===== src/rtl/ascon_pack.sv =====
// ---------------------------------------------------------------------------
// ascon_pack: shared ASCON types and constants, and the rate padding helper
// used by the absorb stage (and later by the squeeze stage).
//   type_state : 5 x 64-bit ASCON state, word 0 first (state[0:1] is the
//                128-bit rate with state[0] in the upper half).
//   rate_pad() : applies last-block 10* padding to a left-aligned block.
// ---------------------------------------------------------------------------
package ascon_pack;

    localparam int unsigned WORD_W     = 64;
    localparam int unsigned NUM_WORDS  = 5;
    localparam int unsigned KEY_W      = 128;
    localparam int unsigned MAX_RATE_W = 128;
    localparam int unsigned MAX_RATE_B = MAX_RATE_W / 8;

    typedef logic [0:NUM_WORDS-1][WORD_W-1:0] type_state;

    // ASCON-128 / ASCON-128a initialisation vectors
    localparam logic [WORD_W-1:0] IV_ASCON128  = 64'h80400c0600000000;
    localparam logic [WORD_W-1:0] IV_ASCON128A = 64'h80800c0800000000;

    // First byte of padding after the last message byte
    localparam logic [7:0] PAD_BYTE = 8'h80;

    typedef enum logic [1:0] {
        ABS_IDLE = 2'd0,
        ABS_DATA = 2'd1,
        ABS_OUT  = 2'd2
    } absorb_fsm_e;

    // Block is left-aligned in 128 bits (byte 0 = bits 127:120). Narrower
    // rates place their block in the top bytes; any pad byte landing beyond
    // the caller's rate is simply dropped by the caller, which makes a full
    // narrow block and an oversized byte count behave as "no padding".
    function automatic logic [MAX_RATE_W-1:0] rate_pad(
        input logic [MAX_RATE_W-1:0] data,
        input logic [4:0]            nbytes,
        input logic                  last
    );
        logic [MAX_RATE_W-1:0] res;
        logic [4:0]            n;
        res = data;
        n   = (nbytes > 5'(MAX_RATE_B)) ? 5'(MAX_RATE_B) : nbytes;
        if (last) begin
            for (int unsigned b = 0; b < MAX_RATE_B; b++) begin
                if (5'(b) > n) begin
                    res[MAX_RATE_W-1-8*b -: 8] = 8'h00;
                end else if (5'(b) == n) begin
                    res[MAX_RATE_W-1-8*b -: 8] = PAD_BYTE;
                end
            end
        end
        return res;
    endfunction

endpackage


===== src/rtl/xor_absorb_pad.sv =====
// ---------------------------------------------------------------------------
// xor_absorb_pad: combinational last-block padding of one rate block.
//   data_i       : RATE_W-bit block, byte 0 = MSB
//   bytes_i      : valid bytes (only meaningful with last_i)
//   last_i       : block is the final one of the message
//   data_pad_c_o : padded block (combinational)
// ---------------------------------------------------------------------------
module xor_absorb_pad
    import ascon_pack::*;
#(
    parameter int unsigned RATE_W = 64
) (
    input  logic [RATE_W-1:0]          data_i,
    input  logic [$clog2(RATE_W/8):0]  bytes_i,
    input  logic                       last_i,
    output logic [RATE_W-1:0]          data_pad_c_o
);

    logic [MAX_RATE_W-1:0] data_wide;

    // Left-align the block so the shared 128-bit helper sees byte 0 on top
    assign data_wide    = MAX_RATE_W'(data_i) << (MAX_RATE_W - RATE_W);
    assign data_pad_c_o = RATE_W'(rate_pad(data_wide, 5'(bytes_i), last_i)
                                  >> (MAX_RATE_W - RATE_W));

endmodule


===== src/rtl/xor_absorb.sv =====
// ---------------------------------------------------------------------------
// xor_absorb: registered begin-of-round XOR stage in front of the ASCON
// permutation. Captures a state, applies key/dom-sep XOR, optionally absorbs
// one padded rate block, and hands the result downstream.
//   clock_i, reset_i               : clock, sync active-high reset
//   state_i/_valid_i/_ready_o      : input state handshake (+ en_* / key_i)
//   data_i/_bytes_i/_last_i/_valid_i/_ready_o : data block handshake
//   state_o/_valid_o/_ready_i      : output state handshake
//   block_cnt_o                    : data blocks absorbed in current message
// ---------------------------------------------------------------------------
module xor_absorb
    import ascon_pack::*;
#(
    parameter int unsigned RATE_W = 64,
    parameter int unsigned CNT_W  = 16
) (
    input  logic                       clock_i,
    input  logic                       reset_i,
    input  type_state                  state_i,
    input  logic                       state_valid_i,
    output logic                       state_ready_o,
    input  logic                       en_xor_data_i,
    input  logic                       en_xor_key_i,
    input  logic                       en_dom_sep_i,
    input  logic [KEY_W-1:0]           key_i,
    input  logic [RATE_W-1:0]          data_i,
    input  logic [$clog2(RATE_W/8):0]  data_bytes_i,
    input  logic                       data_last_i,
    input  logic                       data_valid_i,
    output logic                       data_ready_o,
    output type_state                  state_o,
    output logic                       state_valid_o,
    input  logic                       state_ready_i,
    output logic [CNT_W-1:0]           block_cnt_o
);

    absorb_fsm_e       fsm_q, fsm_d;
    type_state         state_q, state_d;
    logic              state_ready_q, state_ready_d;
    logic              data_ready_q, data_ready_d;
    logic              state_valid_q, state_valid_d;
    logic [CNT_W-1:0]  cnt_q, cnt_d;
    logic              restart_q, restart_d;
    logic [RATE_W-1:0] data_pad_c;
    logic              st_hs, data_hs, out_hs;

    // Ready/valid flags are only high in their own FSM state, so stray
    // inputs in the other states never form a handshake.
    assign st_hs   = state_valid_i & state_ready_q;
    assign data_hs = data_valid_i  & data_ready_q;
    assign out_hs  = state_ready_i & state_valid_q;

    xor_absorb_pad #(
        .RATE_W (RATE_W)
    ) u_pad (
        .data_i       (data_i),
        .bytes_i      (data_bytes_i),
        .last_i       (data_last_i),
        .data_pad_c_o (data_pad_c)
    );

    // FSM state register
    always_ff @(posedge clock_i) begin
        if (reset_i) begin
            fsm_q <= ABS_IDLE;
        end else begin
            fsm_q <= fsm_d;
        end
    end

    // Next-state logic
    always_comb begin
        fsm_d = fsm_q;
        case (fsm_q)
            ABS_IDLE: if (st_hs)   fsm_d = en_xor_data_i ? ABS_DATA : ABS_OUT;
            ABS_DATA: if (data_hs) fsm_d = ABS_OUT;
            ABS_OUT:  if (out_hs)  fsm_d = ABS_IDLE;
            default:               fsm_d = ABS_IDLE;
        endcase
    end

    // Handshake flags decoded from the next state, then registered
    always_comb begin
        state_ready_d = 1'b0;
        data_ready_d  = 1'b0;
        state_valid_d = 1'b0;
        case (fsm_d)
            ABS_IDLE: state_ready_d = 1'b1;
            ABS_DATA: data_ready_d  = 1'b1;
            ABS_OUT:  state_valid_d = 1'b1;
            default:  state_ready_d = 1'b0;
        endcase
    end

    // State datapath: key/dom-sep on capture, rate XOR on data absorb
    always_comb begin
        state_d = state_q;
        if (st_hs) begin
            state_d = state_i;
            if (en_xor_key_i) begin
                state_d[3] = state_i[3] ^ key_i[KEY_W-1 -: WORD_W];
                state_d[4] = state_i[4] ^ key_i[WORD_W-1:0];
            end
            if (en_dom_sep_i) begin
                state_d[4][0] = ~state_d[4][0];
            end
        end else if (data_hs) begin
            state_d[0] = state_q[0] ^ data_pad_c[RATE_W-1 -: WORD_W];
            if (RATE_W == 2 * WORD_W) begin
                state_d[1] = state_q[1] ^ data_pad_c[WORD_W-1:0];
            end
        end
    end

    // Block counter: restarts at 1 on the first block after a last block
    always_comb begin
        cnt_d     = cnt_q;
        restart_d = restart_q;
        if (data_hs) begin
            restart_d = data_last_i;
            if (restart_q) begin
                cnt_d = CNT_W'(1);
            end else if (cnt_q != {CNT_W{1'b1}}) begin
                cnt_d = cnt_q + CNT_W'(1);
            end
        end
    end

    // Output and datapath registers
    always_ff @(posedge clock_i) begin
        if (reset_i) begin
            state_q       <= '0;
            state_ready_q <= 1'b0;
            data_ready_q  <= 1'b0;
            state_valid_q <= 1'b0;
            cnt_q         <= '0;
            restart_q     <= 1'b0;
        end else begin
            state_q       <= state_d;
            state_ready_q <= state_ready_d;
            data_ready_q  <= data_ready_d;
            state_valid_q <= state_valid_d;
            cnt_q         <= cnt_d;
            restart_q     <= restart_d;
        end
    end

    assign state_o       = state_q;
    assign state_ready_o = state_ready_q;
    assign data_ready_o  = data_ready_q;
    assign state_valid_o = state_valid_q;
    assign block_cnt_o   = cnt_q;

endmodule


===== config.mk =====
export PLATFORM = ihp-sg13g2
export DESIGN_NAME = xor_absorb
export DESIGN_NICKNAME = d
export VERILOG_FILES = /design/src/rtl/ascon_pack.sv /design/src/rtl/xor_absorb_pad.sv /design/src/rtl/xor_absorb.sv
export SDC_FILE = /design/constraint.sdc
export NUM_CORES = 1
export LEC_CHECK = 0
export BUFFER_PORTS_ARGS = -buffer_cell sg13g2_buf_2
export CORE_AREA = 18 18 279 282
export CTS_BUF_LIST = sg13g2_buf_8
export DETAILED_ROUTE_END_ITERATION = 7
export DIE_AREA = 0 0 297 300
export GPL_TIMING_DRIVEN = 1
export HOLD_SLACK_MARGIN = 0.02
export PLACE_DENSITY = 0.8
export REMOVE_ABC_BUFFERS = 1
export SETUP_SLACK_MARGIN = 0.2
export SYNTH_ARGS = -nofsm -noshare
export SYNTH_HDL_FRONTEND = slang
export SYNTH_HIERARCHICAL = 1
export SYNTH_SLANG_ARGS = --single-unit
export TNS_END_PERCENT = 100

===== constraint.sdc =====
create_clock -name clock_i -period 2.5 [get_ports clock_i]
set_input_delay 0.25 -clock clock_i [delete_from_list [all_inputs] [get_ports clock_i]]
set_output_delay 0.25 -clock clock_i [all_outputs]
set_load 0.02 [all_outputs]

== Yosys cells after proc, flatten, opt, wreduce, memory -nomap -nowiden ==
Index checks and enable logic that the tools add are counted.
Word-level totals
  bits in registers: 342
  latch bits: 0
  memory bits (writable): 0
  memory bits (read-only): 0
  input bits: 525
  word-level logic and storage cells: 107
  memories kept: 0
Operators by class
  add/sub/neg operators: 1
  multiply operators: 0
  divide/modulo/power cells: 0
  $lt $le $gt $ge: 15
  equal/unequal tests: 20
  shift operators: 0
  muxes and demuxes: 47
  bitwise logic cells: 7
  reductions and logical operators: 6
Operators with widths (count)
  2-to-1 mux 128 bit: 3
  2-to-1 mux 8 bit: 31
  bitwise XOR 64 bit: 3
  2-to-1 mux 64 bit: 2
  == test 4 bit (first input constant): 8
  greater-than comparator 4 bit (first input constant): 8
  2-to-1 mux 16 bit: 2
  adder 16 x 1 -> 16 bit (second input constant): 1
  == test 3 x 4 -> 1 bit (first input constant): 4
  greater-than comparator 3 x 4 -> 1 bit (first input constant): 4
  inequality test 16 bit (second input constant): 1
  == test 2 x 4 -> 1 bit (first input constant): 2
  greater-than comparator 2 x 4 -> 1 bit (first input constant): 2
  2-to-1 mux 2 bit: 4
  case mux 2 bit (3 select lines): 1
  == test 1 x 4 -> 1 bit (first input constant): 1
  == test 2 x 1 -> 1 bit (second input constant): 2
  == test 2 bit (second input constant): 2
  greater-than comparator 1 x 4 -> 1 bit (first input constant): 1
  logical NOT 2 bit: 2
  logical NOT 4 bit: 1
  2-to-1 mux 1 bit: 4
  nonzero test 2 bit: 2
  bitwise AND 1 bit: 3
  2 further kinds: 2

== Depth between registers and ports, before layout ==
Gate-level depths: netlist of the first run.
  word-level depth: 7
  gate-level depth with buffers: 9
  mapped depth without buffers: 7

== Modules after synthesis ==
Netlist of the first run, hierarchy kept.
By module, submodules not included
  xor_absorb: instances 1, cells an instance 1973, area each 31325.6 µm²
  xor_absorb_pad: instances 1, cells an instance 91, area each 872.7 µm²

== Least setup slack after synthesis of the first run ==
No wires, ideal clock.
  path type: register to register
  start point: register cnt_q[2] (netlist: block_cnt_o[2])
  end point: register cnt_q[13] (netlist: block_cnt_o[13])
  library setup time: 0.138 ns
  data arrival time: 1.101 ns
  required time: 2.362 ns
  slack: 1.261 ns
  stages on the path, launching flop included: 8
  path buffers: 3
  period minus slack after synthesis: 1.239 ns
  cell sequence: dfrbpq_1 buf_16 nand4_1 buf_4 nor4_2 buf_8 nand4_1 a221oi_1
On the way
  cells in the longest elaborated chain, start to end: 3
  elaborated cells on any way between the ends: 6
RTL lines
  start: declaration: line xor_absorb.sv:42  | logic [CNT_W-1:0] cnt_q, cnt_d;
  start signal: assignment: line xor_absorb.sv:143  | cnt_q <= cnt_d;
  adder 16 x 1 -> 16 bit or inequality test 16 bit (tied branches): line xor_absorb.sv:124, xor_absorb.sv:123
  2-to-1 mux 16 bit or nonzero test 2 bit (tied branches)
  2-to-1 mux 16 bit or AND reduction 2 bit (tied branches)
Several ways; a longest one is shown, not always the timed one. The select of a mux whose other input is x is not followed.
A chain may end at the register's enable or synchronous reset.

== Final worst setup path of the first run ==
  start point: register cnt_q[1] (netlist: block_cnt_o[1])
  end point: register cnt_q[9] (netlist: block_cnt_o[9])
The elaborated chain is that of the path after synthesis.

==> results of run 1 <==
-- through the flow --
| step | setup WS [ns] | area (um^2) | cells | TNS, ns |
|---|---|---|---|---|
| after floorplan | -2.21 | 33000 | 2233 | -698.41 |
| after global placement | 0.947 | 42500 | 3315 | 0 |
| after detailed placement | 0.930 | 42500 | 3315 | 0 |
| after CTS | 0.890 | 43800 | 3373 | 0 |
| after global routing | 0.812 | 43800 | 3373 | 0 |
| final | 0.898 | 43800 | 3373 | 0 |
-- synth_stat cells --
master,count,area [um^2]
xor2_1,1,14.5
buf_8,5,118
a21oi_1,136,1230
buf_2,62,562
buf_16,5,227
inv_1,15,81.6
buf_1,92,668
nor2_1,391,2840
xnor2_1,192,2790
a21oi_2,1,14.5
nor2b_1,25,227
nor4_2,3,65.3
and2_1,46,417
and3_1,2,25.4
nor3_2,1,16.3
nand4_1,8,87.1
nand3b_1,3,38.1
or4_1,1,14.5
dfrbpq_1,340,16700
nor2_2,1,10.9
a221oi_1,5,72.6
or2_1,1,9.07
nand2b_1,2,18.1
nand2_1,407,2950
and4_1,3,43.5
mux2_1,9,163
a22oi_1,1,10.8
buf_4,6,87.1
tiehi,1,7.26
o21ai_1,16,145
or3_1,1,12.7
a21o_1,4,50.8
nand3_1,81,735
nor3_1,197,1790
-- sequential cells by signal (all words and copies together) (netlist names) --
| register | flops |
|---|---|
| block_cnt_o | 16 |
| state_o | 320 |
| restart_q | 1 |
| fsm_q | 2 |
| state_ready_o | 1 |
-- final cells by class --
class | instances | area [um^2] | area share [%]
clock buffer | 57 | 1340 | 3.07
clock inverter | 1 | 10.9 | 0.0248
inverter | 15 | 81.6 | 0.186
multi-input combinational | 1538 | 13800 | 31.5
sequential | 340 | 16700 | 38.0
tie | 340 | 2470 | 5.63
timing repair buffer | 1082 | 9470 | 21.6
-- layer usage --
| layer | share of wire, % | wire (um) |
|---|---|---|
| Metal3 | 48 | 47600 |
| Metal2 | 49 | 48500 |
| Metal4 | 3.7 | 3670 |
| Metal5 | 0 | 0 |
-- power by group --
| part | total [W] | switching, W | internal [W] |
|---|---|---|---|
| sequential | 0.00804 | 0.000162 | 0.00787 |
| combinational | 0.00197 | 0.00117 | 0.000794 |
| clock | 0.00307 | 0.00139 | 0.00168 |
-- kinds of logic after synthesis --
family,count (synthesis)
and+or+nand+nor,1173
DFF,340
xor gates and xnor gates,193
buffers and inverters,185
AOI/OAI and AO/OA,163
muxes,9
other,1
-- worst register-to-register path, stage by stage (launching register included) --
cell	delay, ns
dfrbpq_1	0.25
nand4_1	0.31
nor4_2	0.41
a22oi_1	0.33
o21ai_1	0.16
-- final timing paths --
check | startpoint | endpoint
max | block_cnt_o[1] | block_cnt_o[9]
min | state_i[187] | state_o[187]
max reg2reg | block_cnt_o[1] | block_cnt_o[9]
min reg2reg | state_o[158] | state_o[158]
==> impl_metrics.yaml, run 1 <==
run_status:
  status: "finished clean"
global_route:
  grtUsagemetal3_pct: 23.9
  grt_pass1_wl_um: 142000
  use_metal4_pct: 0.408
  grt_util_metal2_pct: 32.9
  antenna_found_initial: 0
  grtUsageTotal_pct: 14.1
  grt_overflow: 0
  busiest_layer: "Metal2"
  grt_max_degree: 9
  grt_pass1_vias: 18600
critical_path:
  cpLargestDelayFamily: "simple AND/OR/NAND/NOR gates"
  crit_path_end_kind: "register"
  cp.depth: 4
  worst-path-max-fanout: 8
  cp.required_ns: 2.65
  worstPathCellList: "nand4_1 > nor4_2 > a22oi_1 > o21ai_1"
  cp-start-kind: "register"
  crit_path_top_delay_cell: "nor4_2"
  worst-path-buf-inv: 0
  arrival_ns: 1.75
  critPathMaxStageDelay_ns: 0.41
  path_class: "register to register"
  reg2reg_depth: 4
  rrSetupSlack_ns: 0.90
pwr:
  p_leak_nw: 1760
  p_per_area_nw_per_um2: 298
  finalPower_w: 0.0131
  ir_worst_vdd_uv: 11600
synth:
  synth_comb_area_leader: "simple AND/OR/NAND/NOR gates"
  ys_types: 34
  ys_warn_count: 4
  ys_ff_latch: 340
  synthMuxAreaShare_pct: 0.507
  synth_cells: 2064
  synth-simple-area-share_pct: 28.9
  synth_xor_area_share_pct: 8.70
  synth_seq_area_share_pct: 51.7
  synth-compound-area-share_pct: 4.74
  syn_area_um2: 32200
  syn_area_per_cell_um2: 15.6
floorplan:
  ios: 864
  die-area_um2: 89100
  core.rowCount: 69
  n_tap_cell: 0
  initial_utilization_pct: 47.4
  fp.dieH_um: 300
  die_w_um: 297
  core_um2: 68000
layout:
  antenna_cells: 0
  nFillCells: 3494
  syn_to_final_growth_pct: 36.1
  drive_gt1_share_pct: 27.7
  final_common_cell: "buf_2"
  final_cell_mix: "buf_2, nand2_1, nor2_1"
  nets: 3894
  final_core_utilization_pct: 64.5
cts:
  post-cts-setup-buffers: 0
  cts_hold_buf: 0
  cts_max_path_buffers: 3
  clk_pin_slew_ns: 0.03
  htree_levels: 3
  cts_buffers: 52
  cts_tree: "built"
  clock_latency_ns: 0.30
  clkSinkCount: 340
  cts_resized: 0
  clockRootBuffer: "buf_8"
timing:
  max_freq_ghz: 0.624
  finalSetupViolations: 0
  slew_viol_final: 0
  clock_skew_ns: 0.00933
  finalHoldViolations: 0
  whs_ns: 0.120
  fanout_violations: 0
  fin_crit_sh_pct: 64.1
  worst_pin_slew_ns: 0.450
  rsz0062_at_grt: "no"
  layout_min_cycle_time_ns: 1.60
  maxSlewHeadroom_pct: 82.0
place:
  dpl.hpwl_um: 85900
  gp_congestion: 0.713
  io_buffers: 863
detailed_routing:
  wl_um: 99800
  ant_nets: 0
  drc: 0
  via_per_inst: 5.35
  drtIter0Drc: 1131
  dr.pass1.iters: 5
  vias: 18000
  wire_per_inst_um: 29.6
worst_hold_path:
  holdCritPathClass: "primary input to register"
  whs_path_depth: 3
run:
  max_cap_viol_count: 0
Note: power is estimated with default switching activity, not from simulation.
==> run 2, diff against run 1 <==
Settings changed: CORE_AREA 18 18 279 282 to 18 18 281 284, DIE_AREA 0 0 297 300 to 0 0 299 302, PLACE_DENSITY 0.8 to 0.79.
Clock period 2.5 ns to 1.5 ns, I/O delays scaled along.
==> run 2 against run 1 <==
  * Clock power increased by 67%
  * Sequential power increased by 67%
  * Die area rose by 1.3%
  * Critical path type unchanged
  * Largest cell class unchanged
==> impl_metrics.yaml, run 2 (synthesized netlist as in run 1, its figures left out) <==
run:
  max_cap_viol_count: 0
pwr:
  p_per_area_nw_per_um2: 474
  seqPwrFrac_pct: 60.5
  p_int_w: 0.0175
  clkPwrFrac_pct: 23.1
  switchingPower_w: 0.00464
  ir_worst_vdd_uv: 11100
  p_leak_nw: 1750
  switching_share_pct: 21.0
  combPwrFrac_pct: 16.4
detailed_routing:
  via_per_inst: 5.42
  ant_nets: 0
  drtIter0Drc: 1223
  vias: 19300
  wl_um: 106000
  drc: 0
  dr.pass1.iters: 5
  wire_per_inst_um: 29.8
cts:
  cts_tree: "built"
  clock_latency_ns: 0.31
  clkSinkCount: 340
  clockRootBuffer: "buf_8"
  htree_levels: 3
  cts_buffers: 52
  clk_pin_slew_ns: 0.03
  cts_max_path_buffers: 3
critical_path:
  worst-path-max-fanout: 7
  arrival_ns: 1.39
  cp.required_ns: 1.66
  cp-start-kind: "register"
  crit_path_end_kind: "register"
  path_class: "register to register"
floorplan:
  core_um2: 69500
  die_w_um: 299
  fp.dieH_um: 302
  die-area_um2: 90300
  ios: 864
  core.rowCount: 70
  n_tap_cell: 0
  initial_utilization_pct: 46.3
timing:
  fin_crit_sh_pct: 82.3
  clock_skew_ns: 0.00917
  finalSetupViolations: 0
  fanout_violations: 0
  whs_ns: 0.0507
  slew_viol_final: 0
  layout_min_cycle_time_ns: 1.23
  max_freq_ghz: 0.810
  rsz0062_at_grt: "yes"
  setup_tns_ns: 0
  maxSlewHeadroom_pct: 86.3
  finalHoldViolations: 0
  worst_pin_slew_ns: 0.343
global_route:
  grt_pass1_wl_um: 150000
  grt_pass1_vias: 19600
  antenna_found_initial: 0
  grt_max_degree: 9
  grtUsageTotal_pct: 14.7
  grt_overflow: 0
run_status:
  status: "finished clean"
layout:
  nets: 4079
  final_common_cell: "buf_2"
  antenna_cells: 0
  drive_gt1_share_pct: 27.3
  seq_area_um2: 16700
  nFillCells: 3355
  syn_to_final_growth_pct: 45.1
  final_core_utilization_pct: 67.2
  multi_input_area_um2: 13800
  final_cell_mix: "buf_2, nand2_1, nor2_1"
  largest_register_ffs: 320
place:
  io_buffers: 863
  dpl.hpwl_um: 86200
  gp_congestion: 0.679
worst_hold_path:
  holdCritPathClass: "primary input to register"
==> run 2: cell count changes in the layout (fill, tap and decap cells not counted), moves of 2 or more <==
cell	change
dlygate4sd3_1	+150
buf_4	+6
buf_8	+6
buf_2	+24
inv_1	+2
==> run 2: stage by stage <==
step                power (W)  instances  cell area (um^2)  setup WS (ns)
floorplan              0.0153       2233             33000          -3.21
finish                 0.0222       3560             46700          0.266
CTS                    0.0221       3558             46700          0.181
global placement       0.0167       3348             42900          0.242
detailed placement     0.0168       3349             42900          0.174
global route           0.0228       3560             46700          0.150
==> run 2: repair_timing <==
action                                 4_1_cts  5_1_grt
pin swaps                                    1        1
resized for setup                            1        4
setup buffers                                1        0
hold buffers                               148        2
endpoints found under the hold margin      148        2
setup endpoints to repair                    8       26
==> run 2: layout make-up <==
| type | count | area share (%) |
|---|---|---|
| timing repair buffer | 1267 | 26.4 |
| clock inverter | 3 | 0.0388 |
| clock buffer | 57 | 2.88 |
| multi-input combinational | 1538 | 29.5 |
| tie | 340 | 5.28 |
| inverter | 15 | 0.175 |
| sequential | 340 | 35.7 |
==> run 2: power groups by stage <==
| stage | Sequential [W] | Clock [W] | Combinational, W |
|---|---|---|---|
| final | 0.0134 | 0.00512 | 0.00362 |
| after detailed placement | 0.0135 | 0 | 0.00327 |
| after floorplan | 0.0138 | 0 | 0.00151 |
| after global routing | 0.0134 | 0.00548 | 0.00390 |
| after global placement | 0.0135 | 0 | 0.00320 |
| after CTS | 0.0134 | 0.00514 | 0.00354 |
==> run 2: path summary, 6_finish.rpt <==
| path | from | to | slack [ns] | depth (start not counted) |
|---|---|---|---|---|
| setup / recovery | block_cnt_o[6] | block_cnt_o[11] | 0.27 | 5 |
| setup reg to reg | block_cnt_o[6] | block_cnt_o[11] | 0.27 | 5 |
| hold reg to reg | state_o[190] | state_o[190] | 0.30 | 2 |
| hold / removal | state_i[316] | state_o[316] | 0.05 | 3 |
==> run 2: critical path, stage by stage, from the launching register on <==
cell	delay, ns
dfrbpq_1	0.25
nand3_1	0.19
nor4_2	0.29
buf_1	0.16
nand2_1	0.06
a221oi_1	0.13
==> run 2: routing by layer <==
metal	GRT usage (%)	wire (um)	vias up
Metal1	-	-	9548
Metal2	34.6	51100	8966
Metal3	24.0	48600	766
Metal4	1.21	6170	6
Metal5	0	90	-
==> run 3, diff against run 2 <==
Settings changed: CORE_AREA 18 18 281 284 to default, CORE_UTILIZATION from default to 45, DIE_AREA 0 0 299 302 to default.
Clock period 1.5 ns to 1 ns, I/O delays scaled along.
==> run 3 against run 2 <==
  * The run now ends with setup timing unresolved
  * Setup slack lost 0.63 ns
  * First-iteration DRC count grew 130%
  * Die area grew 1.3%
  * Register-to-register slack lost 0.63 ns
  * Global-route usage grew 1.8 points
  * Flip-flop and latch count is the same
  * Largest cell class is now buffers
  * Clock skew grew 0.0044 ns
  * Critical endpoint is now block_cnt_o[5]
  * Combinational power grew to 2.5 times the previous value
  * Sequential share of layout area shrank 7.0 points
==> impl_metrics.yaml, run 3 (synthesized netlist as in run 1, its figures left out) <==
place:
  dpl.hpwl_um: 87500
  gp_congestion: 0.695
  io_buffers: 863
  place_ws_ns: -0.592
layout:
  final_cell_mix: "buf_2, tiehi, nand2_1"
  drive_gt1_share_pct: 51.0
  syn_to_final_growth_pct: 82.4
  nFillCells: 1829
  largest_register_ffs: 320
  nets: 4285
  final_common_cell: "buf_2"
  antenna_cells: 0
detailed_routing:
  via_per_inst: 6.52
  wire_per_inst_um: 41.3
  drt-metal2-wl_um: 72300
  ant_nets: 0
  drc: 0
  dr_wl_metal3_um: 61100
  dr.pass1.iters: 5
  dr_wl_metal4_um: 21600
  wl_um: 156000
  drtIter0Drc: 2823
  vias: 24600
pwr:
  p_leak_nw: 1550
  ir_worst_vdd_uv: 18000
  p_per_area_nw_per_um2: 643
floorplan:
  ios: 864
  die-area_um2: 91500
  n_tap_cell: 0
  fp.dieH_um: 302
  initial_utilization_pct: 45.6
  core_um2: 70600
  core.rowCount: 70
  die_w_um: 302
run_status:
  status: "finished, violations left"
  violations: "setup timing"
global_route:
  grt_overflow: 0
  grt_max_degree: 9
  antenna_found_initial: 0
  grt_pass1_wl_um: 172000
  grtUsageTotal_pct: 16.5
  grt_pass1_vias: 21100
timing:
  fin_ws_ns: -0.367
  worst_pin_slew_ns: 0.305
  whs_ns: 0.0649
  layout_min_cycle_time_ns: 1.37
  slew_viol_final: 0
  clock_skew_ns: 0.0135
  finalHoldViolations: 0
  maxSlewHeadroom_pct: 87.8
  max_freq_ghz: 0.732
  rsz0062_at_grt: "yes"
  fanout_violations: 0
  fin_crit_sh_pct: 137
  finalSetupViolations: 123
critical_path:
  crit_path_end_kind: "register"
  cp.required_ns: 1.16
  path_class: "register to register"
  cp-start-kind: "register"
  worst-path-max-fanout: 7
  arrival_ns: 1.53
cts:
  clkSinkCount: 340
  clockRootBuffer: "buf_8"
  clock_latency_ns: 0.31
  cts_max_path_buffers: 3
  cts_buffers: 52
  htree_levels: 3
  clk_pin_slew_ns: 0.04
  cts_tree: "built"
run:
  max_cap_viol_count: 0
worst_hold_path:
  holdCritPathClass: "primary input to register"
## run 3: final cells by class
type                       instances  area, um^2  area share [%]
clock inverter                     3        18.1          0.0309
inverter                          15        81.6           0.139
sequential                       340       16800            28.6
multi-input combinational       1538       17000            29.0
clock buffer                      57        1340            2.29
tie                              340        2470            4.20
timing repair buffer            1473       21000            35.7
## run 3: worst paths after layout
path	start	to	slack [ns]	cells past startpoint
hold reg to reg	state_o[225]	state_o[225]	0.31	2
setup / recovery	block_cnt_o[2]	block_cnt_o[5]	-0.37	6
setup reg to reg	block_cnt_o[2]	block_cnt_o[5]	-0.37	6
hold / removal	state_i[40]	state_o[40]	0.06	4
## run 3: repair_timing
| item | 4_1_cts | 5_1_grt |
|---|---|---|
| hold endpoints to repair | 223 | 2 |
| hold buffers | 223 | 2 |
| setup buffers | 12 | 47 |
| pin swaps | 88 | 334 |
| gates resized for setup | 274 | 968 |
| endpoints found under the setup margin | 360 | 474 |
| cloned | 0 | 0 |
## run 3: metal layers
metal   part of all wire (%)  global-route usage (%)  vias to the layer above
Metal1                     -                       -                     9978
Metal2                    46                    40.4                    12000
Metal3                    39                    25.2                     2494
Metal4                    14                    1.86                       94
Metal5                  0.41                   0.204                        -
## run 3: report_power, final
part | switching [W] | internal (W) | total, W
clock | 0.00401 | 0.00422 | 0.00823
sequential | 0.000619 | 0.0197 | 0.0204
combinational | 0.00451 | 0.00464 | 0.00915
total | 0.00914 | 0.0286 | 0.0377
## run 3: per-stage QoR
step | cell area [um^2] | util (%) | TNS (ns) | std cells | power [W]
2_1_floorplan | 33000 | - | -1193.48 | 2233 | 0.0230
3_3_place_gp | 44300 | 62.7 | -14.40 | 3414 | 0.0253
3_5_place_dp | 44300 | 62.7 | -65.10 | 3422 | 0.0255
4_1_cts | 51600 | 73.0 | -0.760 | 3717 | 0.0343
5_1_grt | 58700 | 83.2 | -20.41 | 3766 | 0.0384
6_report | 58700 | 83.2 | -8.47 | 3766 | 0.0377
## run 3: worst max-delay path: stages, from the launching register on
cell and delay [ns]:
dfrbpq_1 0.22, nand4_1 0.22, nor4_2 0.24, buf_2 0.16, a22oi_1 0.08, buf_4 0.13
o21ai_1 0.16
